`src/rtl/uart_rx_packer_pkg.sv`:
```
// Shared helpers for the UART receive byte packer.
package uart_rx_packer_pkg;

   localparam int MAX_BYTE_WIDTH = 16;

   // Low-contiguous byte-enable mask with n lanes set (n may equal MAX_BYTE_WIDTH).
   function automatic logic [MAX_BYTE_WIDTH-1:0] keep_mask(input int unsigned n);
      logic [MAX_BYTE_WIDTH:0] m;
      m = (17'(1) << n) - 17'(1);
      return m[MAX_BYTE_WIDTH-1:0];
   endfunction

endpackage

```
`src/rtl/uart_rx_packer_if.sv`:
```
// Byte-in / word-out AXI-stream bundle around the packer; master is the packer side.
interface uart_rx_packer_if #(
   parameter int BYTE_WIDTH = 2
) ();

   logic                      i_tready;
   logic                      i_tvalid;
   logic [7:0]                i_tdata;
   logic                      o_tready;
   logic                      o_tvalid;
   logic [8*BYTE_WIDTH-1:0]   o_tdata;
   logic [BYTE_WIDTH-1:0]     o_tkeep;
   logic                      o_tlast;

   modport master (
      output i_tready, o_tvalid, o_tdata, o_tkeep, o_tlast,
      input  i_tvalid, i_tdata, o_tready
   );

   modport slave (
      input  i_tready, o_tvalid, o_tdata, o_tkeep, o_tlast,
      output i_tvalid, i_tdata, o_tready
   );

endinterface

```
`src/rtl/uart_rx_idle_timer.sv`:
```
// Saturating line-idle counter; expired is asserted on the IDLE_CYCLES-th enabled edge
// and stays asserted while the caller is unable to act on it.
module uart_rx_idle_timer #(
   parameter int IDLE_CYCLES = 1000
) (
   input  logic clk,
   input  logic rst,
   input  logic clear,
   input  logic enable,
   input  logic done,
   output logic expired
);

   localparam int TW    = (IDLE_CYCLES > 0) ? $clog2(IDLE_CYCLES + 1) : 1;
   localparam int LIMIT = (IDLE_CYCLES > 0) ? IDLE_CYCLES : 1;

   logic [TW-1:0] count;

   always_ff @(posedge clk) begin
      if (rst || clear || done) begin
         count <= '0;
      end else if (enable && (count != TW'(LIMIT))) begin
         count <= count + 1'b1;
      end
   end

   assign expired = (IDLE_CYCLES != 0) && enable && (int'(count) >= LIMIT - 1);

endmodule

```
`src/rtl/uart_rx_packer.sv`:
```
// Packs uart_rx bytes into BYTE_WIDTH-byte words; a word closes when full, on the
// delimiter byte (kept in the data), or when the serial link goes idle.
module uart_rx_packer
   import uart_rx_packer_pkg::*;
#(
   parameter int          BYTE_WIDTH  = 2,
   parameter int          IDLE_CYCLES = 1000,
   parameter int          EOP_EN      = 0,
   parameter logic [7:0]  EOP_BYTE    = 8'h0A
) (
   input logic              clk,
   input logic              rst,
   uart_rx_packer_if.master bus
);

   localparam int CW = (BYTE_WIDTH > 1) ? $clog2(BYTE_WIDTH) : 1;
   localparam int DW = 8 * BYTE_WIDTH;

   logic [DW-1:0]             acc;
   logic [DW-1:0]             lane;
   logic [DW-1:0]             word;
   logic [CW-1:0]             cnt;
   logic                      slot_free;
   logic                      accept;
   logic                      is_eop;
   logic                      last_byte;
   logic                      emit;
   logic                      flush;
   logic                      expired;
   logic [MAX_BYTE_WIDTH-1:0] mask_emit;
   logic [MAX_BYTE_WIDTH-1:0] mask_flush;

   logic                      out_valid;
   logic [DW-1:0]             out_data;
   logic [BYTE_WIDTH-1:0]     out_keep;
   logic                      out_last;

   assign slot_free  = ~out_valid | bus.o_tready;
   assign accept     = bus.i_tvalid & slot_free;
   assign is_eop     = (EOP_EN != 0) && (bus.i_tdata == EOP_BYTE);
   assign last_byte  = ((int'(cnt) + 1) == BYTE_WIDTH);
   assign emit       = accept & (last_byte | is_eop);
   assign flush      = expired & slot_free & ~accept;
   assign mask_emit  = keep_mask(int'(cnt) + 1);
   assign mask_flush = keep_mask(int'(cnt));

   // Place the incoming byte in lane cnt; accumulator lanes at and above cnt are zero.
   always_comb begin
      lane = '0;
      for (int b = 0; b < BYTE_WIDTH; b++) begin
         if (cnt == CW'(b)) begin
            lane[8*b +: 8] = bus.i_tdata;
         end
      end
      word = acc | lane;
   end

   uart_rx_idle_timer #(
      .IDLE_CYCLES (IDLE_CYCLES)
   ) u_idle_timer (
      .clk     (clk),
      .rst     (rst),
      .clear   (accept | (cnt == '0)),
      .enable  (~accept & (cnt != '0)),
      .done    (flush),
      .expired (expired)
   );

   always_ff @(posedge clk) begin
      if (rst) begin
         acc <= '0;
         cnt <= '0;
      end else if (emit || flush) begin
         acc <= '0;
         cnt <= '0;
      end else if (accept) begin
         acc <= word;
         cnt <= cnt + 1'b1;
      end
   end

   // An accepted byte always takes priority over an idle flush on the same edge.
   always_ff @(posedge clk) begin
      if (rst) begin
         out_valid <= 1'b0;
         out_data  <= '0;
         out_keep  <= '0;
         out_last  <= 1'b0;
      end else if (emit) begin
         out_valid <= 1'b1;
         out_data  <= word;
         out_keep  <= mask_emit[BYTE_WIDTH-1:0];
         out_last  <= is_eop;
      end else if (flush) begin
         out_valid <= 1'b1;
         out_data  <= acc;
         out_keep  <= mask_flush[BYTE_WIDTH-1:0];
         out_last  <= 1'b1;
      end else if (bus.o_tready) begin
         out_valid <= 1'b0;
      end
   end

   assign bus.i_tready = slot_free;
   assign bus.o_tvalid = out_valid;
   assign bus.o_tdata  = out_data;
   assign bus.o_tkeep  = out_keep;
   assign bus.o_tlast  = out_last;

endmodule

```
`src/flat_wrapper.sv`:
```
// flat-port wrapper written by rule: the top's interface ports become plain ports
module uart_rx_packer_flat import uart_rx_packer_pkg::*;
#(
   parameter int          BYTE_WIDTH  = 2,
   parameter int          IDLE_CYCLES = 1000,
   parameter int          EOP_EN      = 0,
   parameter logic [7:0]  EOP_BYTE    = 8'h0A
)
  (clk, rst, bus_i_tready, bus_o_tvalid, bus_o_tdata, bus_o_tkeep, bus_o_tlast, bus_i_tvalid, bus_i_tdata, bus_o_tready);
  uart_rx_packer_if #(.BYTE_WIDTH(BYTE_WIDTH)) bus_i ();
  input logic clk;
  input logic rst;
  output wire logic [$bits(bus_i.i_tready)-1:0] bus_i_tready;
  output wire logic [$bits(bus_i.o_tvalid)-1:0] bus_o_tvalid;
  output wire logic [$bits(bus_i.o_tdata)-1:0] bus_o_tdata;
  output wire logic [$bits(bus_i.o_tkeep)-1:0] bus_o_tkeep;
  output wire logic [$bits(bus_i.o_tlast)-1:0] bus_o_tlast;
  input wire logic [$bits(bus_i.i_tvalid)-1:0] bus_i_tvalid;
  input wire logic [$bits(bus_i.i_tdata)-1:0] bus_i_tdata;
  input wire logic [$bits(bus_i.o_tready)-1:0] bus_o_tready;
  assign bus_i_tready = bus_i.i_tready;
  assign bus_o_tvalid = bus_i.o_tvalid;
  assign bus_o_tdata = bus_i.o_tdata;
  assign bus_o_tkeep = bus_i.o_tkeep;
  assign bus_o_tlast = bus_i.o_tlast;
  assign bus_i.i_tvalid = bus_i_tvalid;
  assign bus_i.i_tdata = bus_i_tdata;
  assign bus_i.o_tready = bus_o_tready;
  uart_rx_packer #(.BYTE_WIDTH(BYTE_WIDTH), .IDLE_CYCLES(IDLE_CYCLES), .EOP_EN(EOP_EN), .EOP_BYTE(EOP_BYTE)) u_core (.clk(clk), .rst(rst), .bus(bus_i));
endmodule
```
`config.mk`:
```
export PLATFORM = ihp-sg13g2
export DESIGN_NAME = uart_rx_packer_flat
export DESIGN_NICKNAME = d
export VERILOG_FILES = /design/src/rtl/uart_rx_packer_pkg.sv /design/src/rtl/uart_rx_packer_if.sv /design/src/rtl/uart_rx_idle_timer.sv /design/src/rtl/uart_rx_packer.sv /design/src/flat_wrapper.sv
export SDC_FILE = /design/constraint.sdc
export NUM_CORES = 1
export LEC_CHECK = 0
export BUFFER_PORTS_ARGS = -buffer_cell sg13g2_buf_2
export CORE_ASPECT_RATIO = 0.8
export CORE_UTILIZATION = 57
export CTS_CLUSTER_SIZE = 4
export DETAILED_ROUTE_END_ITERATION = 8
export GPL_TIMING_DRIVEN = 0
export PLACE_DENSITY = 0.91
export SLEW_MARGIN = 5
export SYNTH_ARGS = -nofsm -noshare
export SYNTH_HDL_FRONTEND = slang
export SYNTH_HIERARCHICAL = 1
export SYNTH_SLANG_ARGS = --single-unit
```
`constraint.sdc`:
```
create_clock -name clk -period 1.7 [get_ports clk]
set_input_delay 0.17 -clock clk [delete_from_list [all_inputs] [get_ports clk]]
set_output_delay 0.17 -clock clk [all_outputs]
set_load 0.005 [all_outputs]
```
==> metrics.txt, run 1 <==
Final GP Congestion=roughly 0.45; DRC viols=0; crit path kind=reg2reg; FP Rows=20; CTS Sinks=47; Non-Filler Instances=between 300 and 400; Pint=0.00182 W; max cap viols=0; Clk Latency, worst-skew pair=between 0.2 and 0.25 ns; dpl ws=-0.485 ns; die width=roughly 130 um; core box area=7330 um2; Clk pwr share=roughly a fifth; DIE HEIGHT=about 110 um; Post-Route WL=7.95 mm; Die ar.=between 10000 and 15000 um2; FF-to-FF setup slack=just under 0.09 ns; I/O Buffers=32; Antenna Nets Post-Route=0; reg2reg start=u_core/cnt; Final TNS setup=0 ns; hpwl dp=~6.1 mm; top_reg_cell synth=dfrbpq_1; placed cell count=345; initial DRC count=120; GRT overflow=0; Yosys reg bits=47; total net switching power=about 0.00034 W; WHS Path Cells=3; TritonCTS clock tree=built; largest net degree at the start of global routing=9; Worst path slowest cell=dfrbpq_2; Final period util=between 90% and 100%; CP Cell Sequence=buf_2 > buf_8 > o21ai_1 > inv_2 > and4_2 > buf_1 > mux2_1 > a21o_1 > buf_4 > buf_8 > buf_4 > a21oi_2; switch share=16.0%; io pins=33; via count=between 2000 and 2500; required time worst endpoint=roughly 1.8 ns; final setup margin=roughly 0.089 ns; Logic pwr share=under 10%; pins over their fanout limit=0; Root Buffer=buf_4; worst r2r path cells=12; Crit. Startpoint=u_core/cnt; Max VDD drop=around 2.5 mV; max_slew headroom=between 90% and 100%; global-route usage over all layers=roughly 7.6%; status=finished, final reports clean; first drt pass iteration count=4; crit-path max FO=8; Largest stage delay, worst path=about 0.21 ns; H-Tree Depth=3; final setup fails=0; CTS clock-pin slew for the worst setup and hold paths=around 0.050 ns; Final min period=between 1.5 and 2 ns; endpoint type of the worst setup path=flop; Num CTS Buffers=9; synthesis-to-finish area growth=22.2%; power density over the cells=408 nW/um2; crit path DAT=about 1.7 ns; vias per cell=between 5 and 6; first-pass GRT wire length=12.5 mm; final hold violations=0; Mapped Cells=255; vias in the first global route=slightly above 2000; HP Start=bus_i_tdata[2]; layout cell share with drive strength beyond 1=20.4%; Synth Area per Inst=between 15 and 20 um2; Synth Cell Area=around 4300 um2; Tap Count=0; post-synth cell types=34; count of pins over their slew limit=0; sequential fraction of design power=between 70 and 80%; clk_skew=between 0.007 and 0.008 ns; fmax=roughly 620 MHz; post-cts hold buffer count=0; Seq/Total Area, Yosys=53.1%; initial antenna violation count=0; Avg WL per Cell=between 20 and 25 um; synthesis warning total=5; startpoint types=flop; maximum clock insertion buffer count=2; P_leak=154 nW; Final #Nets=375; initial core utilization=59.1%; measured slew at the worst slew-check pin=between 0.2 and 0.25 ns; Hold Path Class=in2reg; antenna cells=0
[worst paths after layout]
| check | end |
|---|---|
| min | u_core/acc[2] |
| min reg2reg | u_core/acc[12] |
| max | u_core/acc[11] |
| max reg2reg | u_core/acc[11] |
[worst max-delay path: cells and delay by family (launching register included)]
family / cells / cell delay, ns
AND/OR/NAND/NOR: 1 / 0.20
multiplexers: 1 / 0.15
AO/OA/AOI/OAI: 3 / 0.27
flip-flops: 1 / 0.21
buffers and inverters: 7 / 0.66
[power groups by stage]
stage               combinational [W]  clock, W  sequential (W)
detailed placement           0.000159         0         0.00158
global placement             0.000149         0         0.00158
CTS                          0.000165  0.000439         0.00156
floorplan                    0.000100         0         0.00158
finish                       0.000172  0.000430         0.00156
global route                 0.000189  0.000484         0.00156
[area by class of cell]
| class | instances | area (um2) |
|---|---|---|
| tie cells | 47 | 341 |
| clock inverters | 1 | 5.44 |
| fillers | 344 | 2030 |
| flip-flops and latches | 47 | 2300 |
| plain buffers | 14 | 143 |
| multi-input cells | 158 | 1700 |
| repair buffers | 53 | 490 |
| inverters | 33 | 183 |
| clock buffers | 9 | 131 |
[kinds of logic after synthesis]
logic type / share of synthesized area [%]
flip-flops: 53.1
other: 0.335
AO/OA/AOI/OAI: 12.4
buffers and inverters: 7.62
AND/OR/NAND/NOR: 20.4
multiplexers: 5.03
XOR/XNOR: 1.01
[per-stage QoR]
step | hold WS (ns) | total power, W | cell area [um2] | util, %
floorplan | 0.268 | 0.00168 | 4660 | -
global placement | 0.280 | 0.00173 | 4950 | 67.5
finish | 0.129 | 0.00216 | 5300 | 72.3
global route | 0.120 | 0.00223 | 5300 | 72.3
CTS | 0.122 | 0.00216 | 5240 | 71.4
detailed placement | 0.290 | 0.00174 | 5040 | 68.8
[sequential cells by signal (all words and copies together), names as in the netlist]
register / flops
u_core/acc: 16
u_core/bus.o_tkeep: 2
u_core/u_idle_timer/count: 10
u_core/cnt: 1
u_core/bus.o_tdata: 16
u_core/bus.o_tlast: 1
u_core/bus.o_tvalid: 1
[synthesized netlist by cell type, drive strengths merged, types with 5 or more instances]
| cell | n | area share, % |
|---|---|---|
| a21oi | 22 | 5.9 |
| a22oi | 7 | 1.8 |
| nand3 | 25 | 5.2 |
| and2 | 5 | 1.0 |
| nor2b | 11 | 2.4 |
| nand2 | 8 | 1.4 |
| nor2 | 18 | 3.0 |
| dfrbpq | 47 | 53 |
| inv | 33 | 4.2 |
| mux2 | 12 | 5.0 |
| nand3b | 8 | 2.3 |
| o21ai | 17 | 3.6 |
| buf | 15 | 3.4 |
[timing repair]
item | 4_1_cts | 5_1_grt
pin swaps | 1 | 2
gates resized for setup | 12 | 4
setup buffers | 2 | 6
endpoints found under the setup margin | 29 | 18
hold endpoints to repair | 0 | 0
[per-layer routing]
metal | track usage [%] | vias to the layer above | routed length (um)
Metal4 | 0.261 | 2 | 277
Metal1 | - | 1066 | -
Metal3 | 12.3 | 53 | 3390
Metal2 | 18.9 | 886 | 4270
Metal5 | 0 | - | 5
[cells in the final DEF, fill, tap and decap left out]
master,count
tiehi,47
dfrbpq_1,46
buf_2,34
inv_1,32
buf_1,25
nand3_1,25
o21ai_1,17
nor2_1,17
buf_4,14
mux2_1,12
a21oi_1,12
nor2b_1,10
a21oi_2,10
nand3b_1,8
nand2_1,7
a22oi_1,7
and2_1,5
buf_8,3
nand4_1,3
or3_2,3
nand2b_1,2
inv_2,2
a221oi_1,2
a21o_1,2
and4_1,2
xor2_1,2
nor3_2,2
nor3_1,2
nor2b_2,1
nor2_2,1
nand2_2,1
dfrbpq_2,1
and4_2,1
or3_1,1
xnor2_1,1
nor4_1,1
or2_2,1
No activity file was read; power rests on OpenSTA's default activity.
==> inputs of run 2 (changes only) <==
--- a/config.mk
+++ b/config.mk
@@ -6,12 +6,11 @@
 export NUM_CORES = 1
 export LEC_CHECK = 0
 export BUFFER_PORTS_ARGS = -buffer_cell sg13g2_buf_2
-export CORE_ASPECT_RATIO = 0.8
 export CORE_UTILIZATION = 57
 export CTS_CLUSTER_SIZE = 4
 export DETAILED_ROUTE_END_ITERATION = 8
 export GPL_TIMING_DRIVEN = 0
-export PLACE_DENSITY = 0.91
+export PLACE_DENSITY = 0.81
 export SLEW_MARGIN = 5
 export SYNTH_ARGS = -nofsm -noshare
 export SYNTH_HDL_FRONTEND = slang
==> metrics.txt, run 2 (same netlist as run 1, synthesis figures left out) <==
CTS Sinks=47 (unchanged); first-pass GRT wire length=12.4 mm (was 12.5 mm); Worst Path Buf+Inv=6 (was 7); Clk pwr share=19.7% (was 19.9%); status=finished, final reports clean (unchanged); largest net degree at the start of global routing=9 (unchanged); initial antenna violation count=0 (unchanged); CP Cell Sequence=buf_2 > buf_4 > o21ai_1 > inv_2 > and4_2 > mux2_1 > a21o_1 > buf_4 > buf_8 > buf_2 > a21oi_2 (was buf_2 > buf_8 > o21ai_1 > inv_2 > and4_2 > buf_1 > mux2_1 > a21o_1 > buf_4 > buf_8 > buf_4 > a21oi_2); Routed Metal4 length=291 um (was 277 um); Num CTS Buffers=9 (unchanged); startpoint types=flop (unchanged); global-route usage over all layers=7.68% (was 7.65%); vias per cell=5.52 (was 5.54); WHS Path Cells=3 (unchanged); Max VDD drop=4.00 mV (was 2.50 mV); Antenna Nets Post-Route=0 (unchanged); DRC viols=0 (unchanged); crit-path max FO=8 (unchanged); post-cts hold buffer count=0 (unchanged); switch share=15.5% (was 16.0%); sequential fraction of design power=72.6% (was 72.2%); GRT overflow=0 (unchanged); crit path kind=reg2reg (unchanged); Clk Latency, worst-skew pair=0.23 ns (about the same); clk_skew=0.00511 ns (was 0.00708 ns); die width=122 um (was 132 um); DIE HEIGHT=122 um (was 113 um); Die ar.=14900 um2 (was 15000 um2); Final GP Congestion=0.453 (was 0.450); first drt pass iteration count=4 (unchanged); synthesis-to-finish area growth=21.2% (was 22.2%); Post-Route WL=7.59 mm (was 7.95 mm); Pint=0.00181 W (was 0.00182 W); RR Endpoint=u_core/acc[9] (was u_core/acc[11]); TritonCTS clock tree=built (unchanged); crit path DAT=1.72 ns (was 1.73 ns); Root Buffer=buf_4 (unchanged); FP Rows=22 (was 20); FF-to-FF setup slack=0.09 ns (about the same); commonest non-fill, non-tap cell in the layout=tiehi (unchanged); layout cell share with drive strength beyond 1=20.7% (was 20.4%); pins over their fanout limit=0 (unchanged); Largest stage delay, worst path=0.21 ns (about the same); Logic pwr share=7.7% (was 7.9%); max cap viols=0 (unchanged); Non-Filler Instances=358 (was 362); Final min period=1.61 ns (about the same); Crit. Startpoint=u_core/cnt (unchanged); most frequent cells in the layout=tiehi, dfrbpq_1, buf_2 (unchanged); vias in the first global route=2039 (was 2067); hpwl dp=5.85 mm (was 6.08 mm); final setup fails=0 (unchanged); placed cell count=345 (unchanged); Hold Path Class=in2reg (unchanged); Routed Metal3 length=3.23 mm (was 3.39 mm); io pins=33 (unchanged); worst r2r path cells=11 (was 12); required time worst endpoint=1.81 ns (was 1.82 ns); Final #Nets=371 (was 375); RSZ-0062 raised after global routing=false; endpoint type of the worst setup path=flop (unchanged); Final period util=94.9% (was 94.8%); power density over the cells=409 nW/um2 (was 408 nW/um2); antenna cells=0 (unchanged); count of pins over their slew limit=0 (unchanged); via count=1975 (was 2007); family with the most delay on the worst path=buffers and inverters (unchanged); CTS clock-pin slew for the worst setup and hold paths=0.05 ns (about the same); number of cells on the critical path=11 (was 12); H-Tree Depth=3 (unchanged); Avg WL per Cell=21.2 um (was 22.0 um); reg2reg start=u_core/cnt (unchanged); I/O Buffers=32 (unchanged); fmax=620 MHz (was 621 MHz); total net switching power=0.000333 W (was 0.000345 W); maximum clock insertion buffer count=2 (unchanged); final hold violations=0 (unchanged); measured slew at the worst slew-check pin=0.206 ns (about the same); Tap Count=0 (unchanged); Worst path slowest cell=dfrbpq_2 (unchanged); critical path endpoint=u_core/acc[9] (was u_core/acc[11]); initial core utilization=60.0% (was 59.1%); max_slew headroom=91.8% (about the same); core box area=7220 um2 (was 7330 um2); Tot Pwr=0.00215 W (was 0.00216 W); P_leak=152 nW (was 154 nW); initial DRC count=122 (was 120); WL Metal2=4.04 mm (was 4.27 mm)
## run 2: timing repair
| item | 4_1_cts | 5_1_grt |
|---|---|---|
| pin swaps | 1 | 1 |
| setup buffers | 2 | 2 |
| setup endpoints to repair | 32 | 17 |
| gates resized for setup | 10 | 4 |
## run 2: through the flow
stage | util [%] | worst slack [ns] | area (um2) | hold slack (ns) | TNS (ns)
floorplan | - | 0.154 | 4660 | 0.268 | 0
global placement | 68.5 | -0.160 | 4950 | 0.282 | -0.783
detailed placement | 69.8 | -0.428 | 5040 | 0.287 | -6.25
CTS | 72.3 | 0.00976 | 5220 | 0.130 | 0
global route | 72.7 | 0.0111 | 5250 | 0.129 | 0
finish | 72.7 | 0.0864 | 5250 | 0.142 | 0
## run 2: worst reg2reg max path: cells and delay by family, from the launching register on
kind / cells / stage delay [ns]
AO/OA/AOI/OAI: 3 / 0.29
buffers and inverters: 6 / 0.63
flip-flops: 1 / 0.21
multiplexers: 1 / 0.16
AND/OR/NAND/NOR: 1 / 0.19
## run 2: layer usage
metal,up-vias,part of all wire [%],GRT usage (%)
Metal2,851,53,19.7
Metal3,61,43,11.6
Metal1,1059,-,-
Metal4,4,3.8,0.416
Metal5,-,0.41,0
## run 2: power groups by stage
stage	combinational [W]	sequential (W)	clock (W)
3_5_place_dp	0.000159	0.00158	0
4_1_cts	0.000163	0.00156	0.000432
6_report	0.000166	0.00156	0.000422
3_3_place_gp	0.000150	0.00158	0
2_1_floorplan	0.000100	0.00158	0
5_1_grt	0.000188	0.00156	0.000473
## run 2: how the worst min path moves through the flow
stage | from | endpoint | slack (ns)
6_report | bus_i_tdata[6] | u_core/acc[6] | 0.14
2_1_floorplan | u_core/acc[14] | u_core/acc[14] | 0.27
5_1_grt | bus_i_tdata[6] | u_core/acc[6] | 0.13
3_3_place_gp | u_core/acc[14] | u_core/acc[14] | 0.28
4_1_cts | bus_i_tdata[6] | u_core/acc[6] | 0.13
3_5_place_dp | u_core/acc[2] | u_core/acc[2] | 0.29
## run 2: cell type report
class                      instances  area, um2
fill                             326       1970
sequential                        47       2300
timing repair buffer              49        446
inverter                          33        183
multi-input combinational        158       1700
clock buffer                       9        131
buffer                            14        143
tie                               47        341
clock inverter                     1       5.44
==> inputs of run 3 (changes only) <==
--- a/config.mk
+++ b/config.mk
@@ -14,5 +14,4 @@
 export SLEW_MARGIN = 5
 export SYNTH_ARGS = -nofsm -noshare
 export SYNTH_HDL_FRONTEND = slang
-export SYNTH_HIERARCHICAL = 1
 export SYNTH_SLANG_ARGS = --single-unit
==> metrics.txt, run 3 <==
Yosys reg bits=47 (unchanged); io pins=33 (unchanged); initial core utilization=59.0% (was 60.0%); I/O Buffers=31 (was 32); Mapped Cells=231 (was 255); core box area=7070 um2 (was 7220 um2); Seq/Total Area, Yosys=55.2% (was 53.1%); maximum clock insertion buffer count=2 (unchanged); Final min period=1.51 ns (was 1.61 ns); Tap Count=0 (unchanged); Synth Area per Inst=18.0 um2 (was 17.0 um2); Simple-Gate Fraction of Synth Area=19.9% (was 20.4%); Num CTS Buffers=9 (unchanged); hpwl dp=5.65 mm (was 5.85 mm); crit path kind=reg2out (was reg2reg); die width=121 um (was 122 um); top post-synthesis cells by count=dfrbpq_1, a21oi_1, nor3_1, inv_1, a221oi_1 (was dfrbpq_1, inv_1, nand3_1, nor2_1, o21ai_1); crit path DAT=1.34 ns (was 1.72 ns); Metal3 GRT Util=10.1% (was 11.6%); Hold Path Class=in2reg (unchanged); final hold violations=0 (unchanged); FP Rows=22 (unchanged); max cap viols=0 (unchanged); Area contributors post-synth=dfrbpq_1, a221oi_1, a21oi_1 (was dfrbpq_1, nand3_1, mux2_1); Final #Nets=346 (was 371); measured slew at the worst slew-check pin=0.331 ns (was 0.206 ns); DRC viols=0 (unchanged); fmax=664 MHz (was 620 MHz); DIE HEIGHT=121 um (was 122 um); via count=1901 (was 1975); synthesis-to-finish area growth=20.6% (was 21.2%); pins over their fanout limit=0 (unchanged); gr busiest metal=Metal2 (unchanged); post-cts hold buffer count=0 (unchanged); crit-path max FO=8 (unchanged); vias per cell=5.71 (was 5.52); P_leak=146 nW (was 152 nW); Post-Route WL=7.12 mm (was 7.59 mm); Compound-Gate Fraction of Synth Area=14.4% (was 12.4%); Layout fillers=355 (was 326); final setup margin=0.194 ns (was 0.0864 ns); layout cell share with drive strength beyond 1=14.7% (was 20.7%); first drt pass iteration count=4 (unchanged); first-pass GRT wire length=11.7 mm (was 12.4 mm); Yosys top cell by area=dfrbpq_1 (unchanged); post-synth cell types=25 (was 34); status=finished, final reports clean (unchanged); Final TNS setup=0 ns (unchanged); RSZ-0062 raised after global routing=false (unchanged); power density over the cells=416 nW/um2 (was 409 nW/um2); Max VDD drop=6.57 mV (was 4.00 mV); most numerous cell in the Yosys netlist=dfrbpq_1 (unchanged); largest family of logic cells by synthesized area=simple AND/OR/NAND/NOR gates (unchanged); dpl ws=0.244 ns (was -0.428 ns); most frequent cells in the layout=dfrbpq_1, tiehi, buf_2 (was tiehi, dfrbpq_1, buf_2); clk_skew=0.00278 ns (was 0.00511 ns); required time worst endpoint=1.53 ns (was 1.81 ns); CTS Sinks=47 (unchanged); multiplexer area fraction after synthesis=3.48% (was 5.03%); setup bufs post-CTS=0 (was 2); Die ar.=14500 um2 (was 14900 um2); endpoint type of the worst setup path=primary output (was flop); Root Buffer=buf_4 (unchanged); initial DRC count=159 (was 122); final setup fails=0 (unchanged); top_reg_cell synth=dfrbpq_1 (unchanged); Tot Pwr=0.00209 W (was 0.00215 W); max_slew headroom=86.8% (was 91.8%); TritonCTS clock tree=built (unchanged); XOR/XNOR share of the synthesized area=0.348% (was 1.01%); Final period util=88.6% (was 94.9%); count of pins over their slew limit=0 (unchanged); Antenna Nets Post-Route=0 (unchanged); global-route usage over all layers=7.15% (was 7.68%); area occupied by multi-input gates=1590 um2 (was 1700 um2); Metal4 usage=0% (was 0.416%); largest net degree at the start of global routing=9 (unchanged); Metal2 global-route usage=19.7% (about the same); CTS resizes=0 (was 10); Storage cell area=2300 um2 (about the same); GRT overflow=0 (unchanged); Avg WL per Cell=21.4 um (was 21.2 um); initial antenna violation count=0 (unchanged); vias in the first global route=1934 (was 2039); H-Tree Depth=3 (unchanged); Clk Latency, worst-skew pair=0.22 ns (was 0.23 ns); share of the synthesized area in the top cell type=55.2% (was 53.1%); Synth Cell Area=4170 um2 (was 4330 um2); synthesis warning total=1 (was 5); startpoint types=flop (unchanged); antenna cells=0 (unchanged); CTS clock-pin slew for the worst setup and hold paths=0.04 ns (was 0.05 ns); Final GP Congestion=0.472 (was 0.453)
[run 3: cell count changes in the layout (fill, tap and decap cells not counted), moves of 7 or more]
cell	delta
a22oi_1	-7
nand3_1	-16
and4_1	+7
inv_1	-12
nor2_1	-14
a21oi_1	+10
nor3_1	+20
nor2b_1	+7
a221oi_1	+16
a21oi_2	-10
[run 3: metal layers]
metal   wire length (um)  vias to the layer above
Metal1                 -                     1032
Metal2              3960                      824
Metal3              2930                       45
Metal4               235                        0
Metal5                 0                        -
[run 3: cell type report]
type,count,share of cell area (%)
Clock buffer,9,2.60
Inverter,19,2.06
Buffer,17,3.32
Sequential cell,47,45.8
Clock inverter,1,0.108
Multi-Input combinational cell,147,31.6
Timing Repair Buffer,46,7.76
Tie cell,47,6.78
[run 3: where the power goes]
group          total [W]  internal, W  switching [W]
Sequential       0.00155      0.00154      0.0000103
Combinational   0.000127    0.0000518      0.0000747
Clock           0.000422     0.000196       0.000225
Total            0.00209      0.00178       0.000310
[run 3: path summary, 6_finish.rpt]
path,startpoint,to,slack (ns),depth (start not counted)
worst min-delay path,bus_i_tdata[1],u_core.acc[1],0.13,3
worst max-delay path,u_core.bus.o_tvalid,bus_i_tready,0.19,7
worst max register to register,u_core.u_idle_timer.count[1],u_core.bus.o_tdata[7],0.22,8
worst min register to register,u_core.acc[5],u_core.acc[5],0.29,2
[run 3: worst max-delay path: stages (launching register included)]
cell	delay (ns)
dfrbpq_1	0.22
nor2b_1	0.16
inv_1	0.10
buf_1	0.10
buf_1	0.14
buf_1	0.12
buf_1	0.15
buf_2	0.11
[run 3: kinds of logic after synthesis]
family                 after synthesis
multiplexers                         8
flip-flops                          47
XOR/XNOR                             1
AO/OA/AOI/OAI                       54
AND/OR/NAND/NOR                     84
other                                1
buffers and inverters               36
[run 3: stage by stage]
stage / utilization (%) / hold slack, ns / instances / cell area, um2
finish: 71.2 / 0.134 / 333 / 5030
global route: 71.2 / 0.122 / 333 / 5030
CTS: 71.2 / 0.126 / 333 / 5030
detailed placement: 69.3 / 0.275 / 323 / 4890
global placement: 67.7 / 0.272 / 308 / 4780
floorplan: - / 0.262 / 277 / 4500
